$ cat src/rtl/sqrl_uart_packet_rx.sv
`default_nettype none
// ============================================================================
// Module   : sqrl_uart_packet_rx
// Purpose  : Packet framer behind a UART byte receiver. Hunts for frames of
//            the form SYNC, LEN, PAYLOAD[LEN], CSUM. The payload is buffered
//            and released only after the checksum verifies. It is then
//            streamed out with a valid/ready handshake. Faults are reported
//            as registered one-cycle pulses.
// Ports    : clk, rst_n         - clock, synchronous active-low reset
//            rx_new_byte/rx_byte - one-cycle byte strobe from the UART
//            m_valid/m_ready/m_data/m_last/m_len - payload stream out
//            err_checksum/err_length/err_timeout/err_overrun - fault pulses
// Revision : 1.0 - initial release
// ============================================================================
module sqrl_uart_packet_rx #(
   parameter int         MAX_PAYLOAD    = 32,
   parameter logic [7:0] SYNC_BYTE      = 8'hA5,
   parameter int         TIMEOUT_CYCLES = 100000
) (
   input  logic       clk,
   input  logic       rst_n,
   input  logic       rx_new_byte,
   input  logic [7:0] rx_byte,
   output logic       m_valid,
   input  logic       m_ready,
   output logic [7:0] m_data,
   output logic       m_last,
   output logic [7:0] m_len,
   output logic       err_checksum,
   output logic       err_length,
   output logic       err_timeout,
   output logic       err_overrun
);

   localparam int c_PTR_W = (MAX_PAYLOAD > 1) ? $clog2(MAX_PAYLOAD) : 1;
   localparam int c_CNT_W = (TIMEOUT_CYCLES > 2) ? $clog2(TIMEOUT_CYCLES) : 1;
   localparam logic [7:0]         c_MAX_LEN = 8'(MAX_PAYLOAD);
   localparam logic [c_CNT_W-1:0] c_TO_LAST = c_CNT_W'(TIMEOUT_CYCLES - 1);

   typedef enum logic [2:0] {
      ST_HUNT    = 3'd0,
      ST_LEN     = 3'd1,
      ST_PAYLOAD = 3'd2,
      ST_CSUM    = 3'd3,
      ST_DRAIN   = 3'd4
   } state_t;

   state_t               r_state;
   state_t               w_state_nxt;
   logic [7:0]           r_len;
   logic [7:0]           r_sum;
   logic [c_PTR_W-1:0]   r_wr_ptr;
   logic [c_PTR_W-1:0]   r_rd_ptr;
   logic [c_CNT_W-1:0]   r_cnt;
   logic [7:0]           r_m_len;
   logic [7:0]           r_buf [MAX_PAYLOAD];
   logic                 r_err_checksum;
   logic                 r_err_length;
   logic                 r_err_timeout;
   logic                 r_err_overrun;

   logic                 w_err_checksum;
   logic                 w_err_length;
   logic                 w_err_timeout;
   logic                 w_err_overrun;
   logic                 w_in_frame;
   logic                 w_expire;
   logic                 w_len_bad;
   logic [7:0]           w_len_m1;
   logic                 w_wr_last;
   logic                 w_rd_last;
   logic [7:0]           w_csum_total;
   logic                 w_csum_ok;
   logic                 w_xfer;

   assign w_in_frame   = (r_state == ST_LEN) || (r_state == ST_PAYLOAD) ||
                         (r_state == ST_CSUM);
   // A byte on the expiry cycle wins over the timeout.
   assign w_expire     = w_in_frame && !rx_new_byte && (r_cnt == c_TO_LAST);
   assign w_len_bad    = (rx_byte == 8'd0) || (rx_byte > c_MAX_LEN);
   assign w_len_m1     = r_len - 8'd1;
   assign w_wr_last    = (8'(r_wr_ptr) == w_len_m1);
   assign w_rd_last    = (8'(r_rd_ptr) == w_len_m1);
   assign w_csum_total = r_sum + rx_byte;
   assign w_csum_ok    = (w_csum_total == 8'd0);
   assign w_xfer       = m_valid && m_ready;

   // ---------------------------------------------------------------------
   // FSM: state register
   // ---------------------------------------------------------------------
   always_ff @(posedge clk) begin
      if (!rst_n) begin
         r_state <= ST_HUNT;
      end else begin
         r_state <= w_state_nxt;
      end
   end

   // ---------------------------------------------------------------------
   // FSM: next state and error pulse requests
   // ---------------------------------------------------------------------
   always_comb begin
      w_state_nxt    = r_state;
      w_err_checksum = 1'b0;
      w_err_length   = 1'b0;
      w_err_timeout  = 1'b0;
      w_err_overrun  = 1'b0;
      case (r_state)
         ST_HUNT: begin
            if (rx_new_byte && (rx_byte == SYNC_BYTE)) begin
               w_state_nxt = ST_LEN;
            end
         end
         ST_LEN: begin
            if (rx_new_byte) begin
               if (w_len_bad) begin
                  w_err_length = 1'b1;
                  w_state_nxt  = ST_HUNT;
               end else begin
                  w_state_nxt  = ST_PAYLOAD;
               end
            end else if (w_expire) begin
               w_err_timeout = 1'b1;
               w_state_nxt   = ST_HUNT;
            end
         end
         ST_PAYLOAD: begin
            if (rx_new_byte) begin
               if (w_wr_last) begin
                  w_state_nxt = ST_CSUM;
               end
            end else if (w_expire) begin
               w_err_timeout = 1'b1;
               w_state_nxt   = ST_HUNT;
            end
         end
         ST_CSUM: begin
            if (rx_new_byte) begin
               if (w_csum_ok) begin
                  w_state_nxt    = ST_DRAIN;
               end else begin
                  w_err_checksum = 1'b1;
                  w_state_nxt    = ST_HUNT;
               end
            end else if (w_expire) begin
               w_err_timeout = 1'b1;
               w_state_nxt   = ST_HUNT;
            end
         end
         ST_DRAIN: begin
            // Bytes arriving while draining are dropped, frame not restarted.
            w_err_overrun = rx_new_byte;
            if (w_xfer && w_rd_last) begin
               w_state_nxt = ST_HUNT;
            end
         end
         default: begin
            w_state_nxt = ST_HUNT;
         end
      endcase
   end

   // ---------------------------------------------------------------------
   // Registered error pulses
   // ---------------------------------------------------------------------
   always_ff @(posedge clk) begin
      if (!rst_n) begin
         r_err_checksum <= 1'b0;
         r_err_length   <= 1'b0;
         r_err_timeout  <= 1'b0;
         r_err_overrun  <= 1'b0;
      end else begin
         r_err_checksum <= w_err_checksum;
         r_err_length   <= w_err_length;
         r_err_timeout  <= w_err_timeout;
         r_err_overrun  <= w_err_overrun;
      end
   end

   // ---------------------------------------------------------------------
   // Datapath: length, running sum, pointers, inter-byte timer
   // ---------------------------------------------------------------------
   always_ff @(posedge clk) begin
      if (!rst_n) begin
         r_len    <= 8'd0;
         r_sum    <= 8'd0;
         r_wr_ptr <= '0;
         r_rd_ptr <= '0;
         r_cnt    <= '0;
         r_m_len  <= 8'd0;
      end else begin
         // Timer is held at zero outside a frame; entry to LEN is always
         // caused by a byte, so that clear covers the entry case too.
         if (rx_new_byte || !w_in_frame) begin
            r_cnt <= '0;
         end else begin
            r_cnt <= r_cnt + 1'b1;
         end

         case (r_state)
            ST_LEN: begin
               if (rx_new_byte && !w_len_bad) begin
                  r_len    <= rx_byte;
                  r_sum    <= rx_byte;
                  r_wr_ptr <= '0;
               end
            end
            ST_PAYLOAD: begin
               if (rx_new_byte) begin
                  r_wr_ptr <= r_wr_ptr + 1'b1;
                  r_sum    <= r_sum + rx_byte;
               end
            end
            ST_CSUM: begin
               if (rx_new_byte && w_csum_ok) begin
                  r_m_len  <= r_len;
                  r_rd_ptr <= '0;
               end
            end
            ST_DRAIN: begin
               if (w_xfer) begin
                  r_rd_ptr <= r_rd_ptr + 1'b1;
               end
            end
            default: begin
            end
         endcase
      end
   end

   // Payload storage needs no reset: it is only read after being written.
   always_ff @(posedge clk) begin
      if ((r_state == ST_PAYLOAD) && rx_new_byte) begin
         r_buf[r_wr_ptr] <= rx_byte;
      end
   end

   // ---------------------------------------------------------------------
   // Outputs
   // ---------------------------------------------------------------------
   assign m_valid      = (r_state == ST_DRAIN);
   assign m_data       = m_valid ? r_buf[r_rd_ptr] : 8'd0;
   assign m_last       = m_valid && w_rd_last;
   assign m_len        = r_m_len;
   assign err_checksum = r_err_checksum;
   assign err_length   = r_err_length;
   assign err_timeout  = r_err_timeout;
   assign err_overrun  = r_err_overrun;

endmodule
`default_nettype wire

$ cat config.mk
export PLATFORM = ihp-sg13g2
export DESIGN_NAME = sqrl_uart_packet_rx
export DESIGN_NICKNAME = d
export VERILOG_FILES = /design/src/rtl/sqrl_uart_packet_rx.sv
export SDC_FILE = /design/constraint.sdc
export NUM_CORES = 1
export LEC_CHECK = 0
export ABC_AREA = 1
export BUFFER_PORTS_ARGS = -buffer_cell sg13g2_buf_2
export CORE_ASPECT_RATIO = 1.4
export CORE_MARGIN = 24
export CORE_UTILIZATION = 40
export CTS_CLUSTER_DIAMETER = 40
export DETAILED_ROUTE_END_ITERATION = 8
export PLACE_DENSITY = 0.54
export SYNTH_ARGS = -nofsm -noshare
export SYNTH_HDL_FRONTEND = slang
export SYNTH_SLANG_ARGS = --single-unit
$ cat constraint.sdc
create_clock -name clk -period 1.98 [get_ports clk]
set_input_delay 0.099 -clock clk [delete_from_list [all_inputs] [get_ports clk]]
set_output_delay 0.099 -clock clk [all_outputs]
set_load 0.01 [all_outputs]
==> run summary, run 1 <==
share of cells above drive strength 1: 0.1225
crit path capture type: output port
Top Metal Used: Metal4
worst-skew pair later-pin latency: 310 ps
Crit Path Class: flip-flop to output port
multi-input logic area: 11080 µm²
register area share after synthesis: 0.5503
Reg clk slew, reported paths: 20 ps
R2R Setup Slk: 190 ps
Max clock buf depth: 3
CP Launch Type: flip-flop
final wirelength: 62.22 mm
area leader, netlist: dfrbpq_1
Starting Density: 0.4070
pin count of the biggest net entering global routing: 17
Synth top cells by count: 345 x o21ai_1, 319 x dfrbpq_1, 317 x nand2_1
most used cell, CP: buf_2
first-pass GRT wire length: 95.03 mm
Fill cells: 4035
CTS tree: done
synthesized area: 28400 µm²
initial antenna violation count: 0
DRC viols: 0
failing checks: fanout limit
actual slew at the worst max-slew pin: 555.9 ps
status: finished with violations
core area: 69780 µm²
Slew HR: 0.7783
TritonCTS Buffers: 78
DR WL/cell: 26.36 µm
worst vdd rail ir drop: 12130 µV
CTS H-tree lvls: 4
register area: 15630 µm²
Min Hold Slack: 57.33 ps
Primary FF master, synth: dfrbpq_1
Metal4 WL: 1.537 mm
Worst EP arrival: 1760 ps
slowest CP cell: dfrbpq_2
post-DP HPWL: 47.38 mm
GRT Util Overall: 0.08336
power per cell area: 501.1 nW/µm²
Antenna diodes: 0
# setup viols final: 0
Congestion Overflow GR: 0
Worst Hold Class: primary input to flip-flop
Row Count: 82
Slew Viols, Final: 0
Die Y: 363.3 µm
Final GP Congestion: 0.4710
# nets final: 2329
post-synthesis cell count: 1789
Yosys Warn Count: 1
Die W: 273.2 µm
Clock Sinks: 319
register bit total from synthesis: 319
Ports: 34
Vias: 13.47k
Largest stage delay, worst path: 260 ps
IO buf count: 33
Metal2 Wirelength: 34.67 mm
Tapcell Cnt: 0
top-count cell post-synth: o21ai_1
post-layout util: 0.5178
worst path cell trace: buf_2 > buf_2 > a21o_1 > a21oi_1 > o21ai_1 > nand3_1 > and2_1 > a221oi_1 > buf_2 > buf_2
Synth top area share: 0.5503
max frequency: 0.5372 GHz
Iteration-0 DRC Markers: 622
post-route minimum period: 1862 ps
clk root buf: buf_16
CP Data Required Time: 1880 ps
Yosys cell types: 31
Routed Antenna Nets: 0
max-fanout violation count: 1
Synth area leaders: dfrbpq_1 55%, o21ai_1 11%, nand2_1 8.1%
die area: 99250 µm²
Fin Clk Skew: 8.902 ps
cell leakage power: 2299 nW
First-pass DRT Iterations: 5
RSZ-0062 raised after global routing: yes
Metal3 routed WL: 26.01 mm
number of global-route vias before repair: 13.71k
Fin. Hold Viols: 0
Syn Area/Cell: 15.88 µm²
worst-path fanout max: 8
Area growth syn-to-layout: 27.23%
# Max-Cap Violations: 0
Final period util: 0.9402
routed vias/inst: 5.706
## registers in the layout (all words and copies together) (netlist names), named ones only
name	count
r_state	3
r_wr_ptr	5
r_rd_ptr	5
err_timeout	1
err_checksum	1
r_sum	8
r_cnt	17
err_length	1
m_len	8
r_buf	256
r_len	8
err_overrun	1
## worst paths after layout
check	from	end	depth (start not counted)
worst min register to register	r_cnt[0]$_SDFF_PP0_	r_cnt[0]$_SDFF_PP0_	1
worst max-delay path	flip-flop	m_data[7]	10
worst min-delay path	rx_byte[1]	r_sum[1]$_SDFFE_PN0P_	3
worst max register to register	r_sum[0]$_SDFFE_PN0P_	m_len[0]$_SDFFE_PN0P_	19
## routing by layer
metal | global-route usage | up-vias
Metal5 | 0 | -
Metal1 | - | 7048
Metal2 | 0.2144 | 6174
Metal4 | 0.0007292 | 0
Metal3 | 0.1266 | 245
## cell type report
cell class | count | share of cell area
Clock buffer | 92 | 0.1101
Timing Repair Buffer | 268 | 0.06528
Multi-Input combinational cell | 1232 | 0.3067
Sequential cell | 319 | 0.4326
Tie cell | 319 | 0.06407
Inverter | 99 | 0.01552
Clock inverter | 31 | 0.005825
## per-stage QoR
step / cell area (µm²) / setup TNS [ps] / power [mW] / setup WS (ps) / instances
4_1_cts: 35970 / -23.48 / 18.18 / -12.69 / 2360
3_3_place_gp: 31700 / 0 / 9.128 / 119.3 / 2233
2_1_floorplan: 30710 / 0 / 9.040 / 521.4 / 2107
6_report: 36130 / 0 / 18.11 / 118.4 / 2360
3_5_place_dp: 31700 / 0 / 9.130 / 132.0 / 2233
5_1_grt: 36130 / -129.0 / 18.51 / -40.14 / 2360
## cells by family (layout without fill, tap and decap cells)
family | count (synthesis) | in the layout | synth area share
buffers and inverters | 237 | 490 | 0.06018
other | 1 | 319 | 0.0002555
AOI/OAI and AO/OA | 561 | 561 | 0.1877
DFF | 319 | 319 | 0.5503
xor gates and xnor gates | 25 | 25 | 0.01278
and+or+nand+nor | 646 | 646 | 0.1888
## worst max-delay path: cells and delay by family (launching register included)
family	cells	cell delay, ps
AND/OR/NAND/NOR	2	270
AO/OA/AOI/OAI	4	440
buffers and inverters	4	480
flip-flops	1	260
## cell usage in the layout (no fill, tap or decap), types with 12 or more instances in the layout
cell / instances
nand2_2: 53
xnor2_1: 14
buf_16: 83
nand3_1: 88
tiehi: 319
a22oi_1: 16
buf_1: 164
nand2_1: 317
buf_2: 80
a21oi_1: 141
dfrbpq_1: 317
inv_1: 107
inv_2: 17
o21ai_1: 345
nand2b_1: 49
nor3_1: 43
a21o_1: 51
buf_8: 19
nor2_1: 55
buf_4: 12
## power breakdown
part / switching [mW] / total (mW) / internal [mW]
sequential: 0.0113 / 8.79 / 8.78
clock: 2.56 / 9.03 / 6.47
combinational: 0.221 / 0.283 / 0.0613
## what timing repair did
action,in CTS,in global routing
pin swaps,5,20
endpoints found under the setup margin,8,21
endpoints found under the hold margin,5,0
setup buffers,2,1
hold buffers,2,0
resized for setup,13,40
(Power assumes the default switching activity.)
==> run 2: changes to the inputs <==
--- a/config.mk
+++ b/config.mk
@@ -5,7 +5,6 @@
 export SDC_FILE = /design/constraint.sdc
 export NUM_CORES = 1
 export LEC_CHECK = 0
-export ABC_AREA = 1
 export BUFFER_PORTS_ARGS = -buffer_cell sg13g2_buf_2
 export CORE_ASPECT_RATIO = 1.4
 export CORE_MARGIN = 24
==> run 2 against run 1 <==
The run still ends with fanout limit unresolved. Worst setup slack better by 29 ps. First-iteration DRC count down 19%. Final area down 0.20%. Power up 1.8%. Global-route usage down 0.98 points. Hold slack better by 5.1 ps. Largest cell class unchanged. Largest power group unchanged. Highest routed layer unchanged.
==> run summary, run 2 <==
Synth top cells by count: 319 x dfrbpq_1, 222 x mux2_1, 121 x buf_1 (was 345 x o21ai_1, 319 x dfrbpq_1, 317 x nand2_1)
final worst setup slack: 147.0 ps (was 118.4 ps)
Syn Area/Cell: 22.13 µm² (was 15.88 µm²)
TritonCTS Buffers: 78 (unchanged)
RR Startpoint: r_state[2]$_SDFFE_PN0P_ (was r_sum[0]$_SDFFE_PN0P_)
multi-input logic area: 11820 µm² (was 11080 µm²)
CTS tree: done (unchanged)
top-count cell post-synth: dfrbpq_1 (was o21ai_1)
Clk pwr share: 0.513 (was 0.499)
Congestion Overflow GR: 0 (unchanged)
Primary FF master, synth: dfrbpq_1 (unchanged)
core area: 70930 µm² (was 69780 µm²)
max-fanout violation count: 1 (unchanged)
Min Hold Slack: 62.40 ps (was 57.33 ps)
Yosys Warn Count: 1 (unchanged)
Sw Share: 0.1512 (was 0.1540)
register bit total from synthesis: 319 (unchanged)
First-pass DRT Iterations: 4 (was 5)
Iteration-0 DRC Markers: 503 (was 622)
# nets final: 1774 (was 2329)
DRC viols: 0 (unchanged)
Antenna diodes: 0 (unchanged)
Power, Total: 18.43 mW (was 18.11 mW)
Worst EP arrival: 2030 ps (was 1760 ps)
Comb power frac: 0.013 (was 0.016)
terminating pin of the worst hold path: r_len[2]$_SDFFE_PN0P_ (was r_sum[1]$_SDFFE_PN0P_)
register area: 15630 µm² (about the same)
cell leakage power: 2421 nW (was 2299 nW)
# setup viols final: 0 (unchanged)
routed vias/inst: 5.821 (was 5.706)
actual slew at the worst max-slew pin: 424.0 ps (was 555.9 ps)
Area growth syn-to-layout: 25.94% (was 27.23%)
post-synthesis cell count: 1294 (was 1789)
Row Count: 83 (was 82)
DR WL/cell: 30.92 µm (was 26.36 µm)
Starting Density: 0.4037 (was 0.4070)
Fin Clk Skew: 5.134 ps (was 8.902 ps)
post-DP HPWL: 42.39 mm (was 47.38 mm)
GRT Util Overall: 0.07354 (was 0.08336)
Metal3 routed WL: 22.93 mm (was 26.01 mm)
most common cell after layout, fill and taps aside: tiehi (was o21ai_1)
Final TNS setup: 0 ps (unchanged)
die area: 99940 µm² (was 99250 µm²)
worst vdd rail ir drop: 7523 µV (was 12130 µV)
Switch Pwr: 2.786 mW (was 2.789 mW)
share of cells above drive strength 1: 0.1093 (was 0.1225)
Slew HR: 0.8309 (was 0.7783)
Tapcell Cnt: 0 (unchanged)
FF-to-FF path depth: 7 (was 19)
Reg clk slew, reported paths: 20 ps (about the same)
Final period util: 0.9258 (was 0.9402)
Synth area leaders: dfrbpq_1 55%, mux2_1 14%, mux4_1 11% (was dfrbpq_1 55%, o21ai_1 11%, nand2_1 8.1%)
Crit Path Class: primary input to flip-flop (was flip-flop to output port)
worst-path fanout max: 8 (unchanged)
Metal4 WL: 750 µm (was 1.537 mm)
Fin. Hold Viols: 0 (unchanged)
Hold Path Stages: 3 (unchanged)
number of global-route vias before repair: 11.22k (was 13.71k)
max frequency: 0.5456 GHz (was 0.5372 GHz)
Routed Antenna Nets: 0 (unchanged)
synthesized area: 28630 µm² (was 28400 µm²)
Final GP Congestion: 0.4850 (was 0.4710)
Metal2 Wirelength: 32.07 mm (was 34.67 mm)
status: finished with violations (unchanged)
Die W: 274.1 µm (was 273.2 µm)
Fill cells: 3865 (was 4035)
HP Start: rx_byte[2] (was rx_byte[1])
Worst Hold Class: primary input to flip-flop (unchanged)
CP Launch Type: primary input (was flip-flop)
Ports: 34 (unchanged)
Clock Sinks: 319 (unchanged)
R2R Setup Slk: 150 ps (was 190 ps)
worst-skew pair later-pin latency: 310 ps (about the same)
CTS H-tree lvls: 4 (unchanged)
max reg flops: 256 (unchanged)
IO buf count: 33 (unchanged)
most flop-heavy register: r_buf (unchanged)
post-route minimum period: 1833 ps (was 1862 ps)
# Max-Cap Violations: 0 (unchanged)
final wirelength: 55.75 mm (was 62.22 mm)
Place WS: 99.74 ps (was 132.0 ps)
Yosys cell types: 34 (was 31)
CP Data Required Time: 2170 ps (was 1880 ps)
most frequent cells in the layout: 319 x tiehi, 316 x dfrbpq_1, 222 x mux2_1 (was 345 x o21ai_1, 319 x tiehi, 317 x nand2_1, 317 x dfrbpq_1, 164 x buf_1)
Synth top area share: 0.5458 (was 0.5503)
worst path cell trace: dlygate4sd3_1 > buf_2 > a22oi_1 > o21ai_1 > a21oi_2 > a221oi_1 > mux2_2 > and4_2 > buf_8 > mux2_1 (was buf_2 > buf_2 > a21o_1 > a21oi_1 > o21ai_1 > nand3_1 > and2_1 > a221oi_1 > buf_2 > buf_2)
failing checks: fanout limit (unchanged)
register area share after synthesis: 0.5458 (was 0.5503)
initial antenna violation count: 0 (unchanged)
first-pass GRT wire length: 83.59 mm (was 95.03 mm)
Pint: 15.64 mW (was 15.32 mW)
Die Y: 364.6 µm (was 363.3 µm)
slowest CP cell: dlygate4sd3_1 (was dfrbpq_2)
Largest stage delay, worst path: 350 ps (was 260 ps)
Slew Viols, Final: 0 (unchanged)
power per cell area: 511.0 nW/µm² (was 501.1 nW/µm²)
sequential power share: 0.474 (was 0.486)
Max clock buf depth: 3 (unchanged)
area leader, netlist: dfrbpq_1 (unchanged)
pin count of the biggest net entering global routing: 17 (unchanged)
RSZ-0062 raised after global routing: no (was yes)
Vias: 10.50k (was 13.47k)
Largest regs: r_buf (256), r_cnt (17) (unchanged)
crit path capture type: flip-flop (was output port)
clk root buf: buf_16 (unchanged)
FF-to-FF End: r_buf[10][1]$_DFFE_PP_ (was m_len[0]$_SDFFE_PN0P_)
run 2: cell count changes after synthesis, sizes merged, moves of 29 or more:
cell and delta:
inv -78, a21o -45, nand2 -251, nand3 -54, and2 +31, nand2b -29, mux2 +223, a21oi -112
o21ai -258, mux4 +79
run 2: how the worst max path moves through the flow:
stage / cells after the start / from / end / slack, ps
5_1_grt: 7 / r_state[2]$_SDFFE_PN0P_ / r_buf[10][1]$_DFFE_PP_ / 10
4_1_cts: 6 / flip-flop / m_data[3] / 2
2_1_floorplan: 10 / r_sum[1]$_SDFFE_PN0P_ / m_len[4]$_SDFFE_PN0P_ / 250
6_report: 10 / rx_byte[0] / m_len[4]$_SDFFE_PN0P_ / 150
3_3_place_gp: 8 / r_sum[0]$_SDFFE_PN0P_ / m_len[0]$_SDFFE_PN0P_ / 150
3_5_place_dp: 8 / r_sum[0]$_SDFFE_PN0P_ / m_len[4]$_SDFFE_PN0P_ / 100
run 2: worst max-delay path, delay by kind of cell:
family	cells	cell delay [ps]
AO/OA/AOI/OAI	4	730
multiplexers	2	320
buffers and inverters	3	580
AND/OR/NAND/NOR	1	280
run 2: stage by stage:
stage	instances	util	instance area [µm²]
final	1803	0.5084	36060
after global routing	1803	0.5084	36060
after CTS	1802	0.5082	36050
after detailed placement	1678	0.4457	31610
after global placement	1678	0.4457	31610
after floorplan	1612	-	30940
run 2: timing repair:
item | in CTS | in global routing
hold buffers | 3 | 0
resized for setup | 1 | 4
pin swaps | 0 | 1
setup buffers | 0 | 1
endpoints found under the hold margin | 6 | 0
setup endpoints to repair | 2 | 10
run 2: power by group through the flow:
stage	logic [mW]	registers, mW	clock network (mW)
finish	0.233	8.74	9.46
global route	0.269	8.74	9.80
CTS	0.227	8.74	9.53
detailed placement	0.223	8.80	0
global placement	0.223	8.80	0
floorplan	0.155	8.80	0
run 2: cells by family after synthesis:
| logic type | synth area share |
|---|---|
| and+or+nand+nor | 0.1042 |
| buffers and inverters | 0.04125 |
| DFF | 0.5458 |
| xor gates and xnor gates | 0.01622 |
| muxes | 0.2465 |
| other | 0.0002535 |
| AOI/OAI and AO/OA | 0.04587 |
run 2: layer usage:
metal | share of wire | track usage | up-vias
Metal5 | 0 | 0 | -
Metal2 | 0.58 | 0.1945 | 4785
Metal4 | 0.013 | 0.0001720 | 0
Metal1 | - | - | 5592
Metal3 | 0.41 | 0.1089 | 119
run 2: cell type report:
| class | instances | share of cell area |
|---|---|---|
| clock inverter | 22 | 0.004327 |
| tie | 319 | 0.06420 |
| multi-input combinational | 824 | 0.3278 |
| timing repair buffer | 199 | 0.04976 |
| clock buffer | 99 | 0.1173 |
| inverter | 21 | 0.003170 |
| sequential | 319 | 0.4335 |
==> run 3: changes to the inputs <==
--- a/config.mk
+++ b/config.mk
@@ -12,6 +12,7 @@
 export CTS_CLUSTER_DIAMETER = 40
 export DETAILED_ROUTE_END_ITERATION = 8
 export PLACE_DENSITY = 0.54
+export SETUP_SLACK_MARGIN = 0.3
 export SYNTH_ARGS = -nofsm -noshare
 export SYNTH_HDL_FRONTEND = slang
 export SYNTH_SLANG_ARGS = --single-unit
==> constraint.sdc (replaced) <==
create_clock -name clk -period 1.95 [get_ports clk]
set_input_delay 0.0975 -clock clk [delete_from_list [all_inputs] [get_ports clk]]
set_output_delay 0.0975 -clock clk [all_outputs]
set_load 0.01 [all_outputs]
==> run 3 against run 2 <==
The flow still finishes with violations (fanout limit). Die area unchanged. Clock skew increased by 0.59 ps. Power decreased by 1.3%. Cell count increased by 1.7%. Global-route usage increased by 0.12 points. Utilization increased by 0.86 points. Combinational power increased by 3%. Wire length increased by 2.2%. First-iteration DRC count increased by 20%. Critical path type unchanged. Critical endpoint unchanged. Largest cell class unchanged. Largest power group unchanged.
==> run summary, run 3 (synthesized netlist as in run 2, its figures left out) <==
post-DP HPWL: 42.63 mm (was 42.39 mm)
power per cell area: 495.7 nW/µm² (was 511.0 nW/µm²)
First-pass DRT Iterations: 5 (was 4)
register area: 15640 µm² (was 15630 µm²)
post-route cell area: 36670 µm² (was 36060 µm²)
most flop-heavy register: r_buf (unchanged)
Starting Density: 0.4037 (unchanged)
pin count of the biggest net entering global routing: 17 (unchanged)
Crit Path Class: primary input to flip-flop (unchanged)
Reg clk slew, reported paths: 20 ps (about the same)
Worst Hold Class: primary input to flip-flop (unchanged)
CP Launch Type: primary input (unchanged)
post-route minimum period: 1671 ps
multi-input logic area: 11960 µm² (was 11820 µm²)
CP Data Required Time: 2140 ps (was 2170 ps)
most common cell after layout, fill and taps aside: tiehi (unchanged)
CTS H-tree lvls: 4 (unchanged)
Die Y: 364.6 µm (unchanged)
DRC viols: 0 (unchanged)
max reg flops: 256 (unchanged)
Fin Clk Skew: 5.727 ps (was 5.134 ps)
worst-path fanout max: 6 (was 8)
final wirelength: 56.99 mm (was 55.75 mm)
final cell count without fillers: 1834 (was 1803)
Worst EP arrival: 1860 ps (was 2030 ps)
max-fanout violation count: 1 (unchanged)
clk root buf: buf_16 (unchanged)
Vias: 10.79k (was 10.50k)
most frequent cells in the layout: 319 x tiehi, 313 x dfrbpq_1, 222 x mux2_1 (was 319 x tiehi, 316 x dfrbpq_1, 222 x mux2_1)
actual slew at the worst max-slew pin: 415.4 ps (was 424.0 ps)
die area: 99940 µm² (unchanged)
Post-DP Area: 31590 µm² (was 31610 µm²)
Iteration-0 DRC Markers: 604 (was 503)
Congestion Overflow GR: 0 (unchanged)
number of global-route vias before repair: 11.27k (was 11.22k)
worst-skew pair later-pin latency: 310 ps (about the same)
Fill cells: 3798 (was 3865)
# Max-Cap Violations: 0 (unchanged)
RSZ-0062 raised after global routing: yes (was no)
DR WL/cell: 31.07 µm (was 30.92 µm)
CTS tree: done (unchanged)
Max clock buf depth: 3 (unchanged)
Antenna diodes: 0 (unchanged)
TritonCTS Buffers: 76 (was 78)
Row Count: 83 (unchanged)
initial antenna violation count: 0 (unchanged)
Fin. Hold Viols: 0 (unchanged)
GRT Util Overall: 0.07471 (was 0.07354)
share of cells above drive strength 1: 0.1352 (was 0.1093)
IO buf count: 33 (unchanged)
placed cell count: 1678 (unchanged)
core area: 70930 µm² (unchanged)
crit path capture type: flip-flop (unchanged)
Slew HR: 0.8343 (was 0.8309)
status: finished with violations (unchanged)
# nets final: 1806 (was 1774)
max frequency: 0.5985 GHz
# setup viols final: 0 (unchanged)
Die W: 274.1 µm (unchanged)
Largest regs: r_buf (256), r_cnt (17) (unchanged)
Final TNS setup: 0 ps (unchanged)
Area growth syn-to-layout: 28.07% (was 25.94%)
Slew Viols, Final: 0 (unchanged)
Final period util: 0.8569
Final GP Congestion: 0.4816 (was 0.4850)
cell leakage power: 2403 nW (was 2421 nW)
first-pass GRT wire length: 84.57 mm (was 83.59 mm)
Ports: 34 (unchanged)
Tapcell Cnt: 0 (unchanged)
worst vdd rail ir drop: 8472 µV (was 7523 µV)
failing checks: fanout limit (unchanged)
routed vias/inst: 5.883 (was 5.821)
Routed Antenna Nets: 0 (unchanged)
Clock Sinks: 319 (unchanged)
## run 3: per-layer routing
layer / vias to the layer above / global-route usage / wire [µm]
Metal4: 2 / 0.0005160 / 1413
Metal2: 4941 / 0.1984 / 32530
Metal3: 198 / 0.1097 / 23040
Metal5: - / 0 / 3
Metal1: 5648 / - / -
## run 3: worst paths after layout
check	start	cells past startpoint	slack, ps	endpoint
hold reg to reg	r_buf[13][5]$_DFFE_PP_	2	280	r_buf[13][5]$_DFFE_PP_
hold / removal	rx_byte[2]	3	70	r_sum[2]$_SDFFE_PN0P_
setup reg to reg	r_sum[1]$_SDFFE_PN0P_	11	310	m_len[4]$_SDFFE_PN0P_
setup / recovery	rx_byte[0]	12	280	m_len[4]$_SDFFE_PN0P_
## run 3: power breakdown
part | internal [mW] | switching, mW
combinational | 0.0464 | 0.194
clock | 6.49 | 2.57
sequential | 8.87 | 0.000495
total | 15.4 | 2.76
## run 3: per-stage QoR
stage,hold slack (ps),total power [mW],util,setup slack (ps)
2_1_floorplan,261.5,9.097,-,250.0
3_5_place_dp,276.2,9.166,0.4454,81.21
4_1_cts,0.6198,18.25,0.5108,238.3
3_3_place_gp,271.4,9.165,0.4454,81.55
5_1_grt,13.94,18.56,0.5170,196.4
6_report,72.31,18.18,0.5170,279.0
## run 3: final cells by class
cell class / count / share of cell area
Sequential cell: 319 / 0.4264
Multi-Input combinational cell: 824 / 0.3262
Clock buffer: 90 / 0.1072
Timing Repair Buffer: 233 / 0.06872
Tie cell: 319 / 0.06313
Clock inverter: 28 / 0.005244
Inverter: 21 / 0.003117
## run 3: what timing repair did
action | in CTS | in global routing
setup endpoints to repair | 183 | 199
hold endpoints to repair | 4 | 1
hold buffers | 3 | 1
gates resized for setup | 51 | 44
setup buffers | 17 | 17
pin swaps | 7 | 14
## run 3: critical path, stage by stage
cell and delay (ps):
dlygate4sd3_1 360, buf_2 100, a22oi_1 100, o21ai_1 110, buf_2 110, buf_1 70
a21o_1 100, a221oi_1 220, and4_2 250, buf_8 100, buf_1 70, mux2_1 150
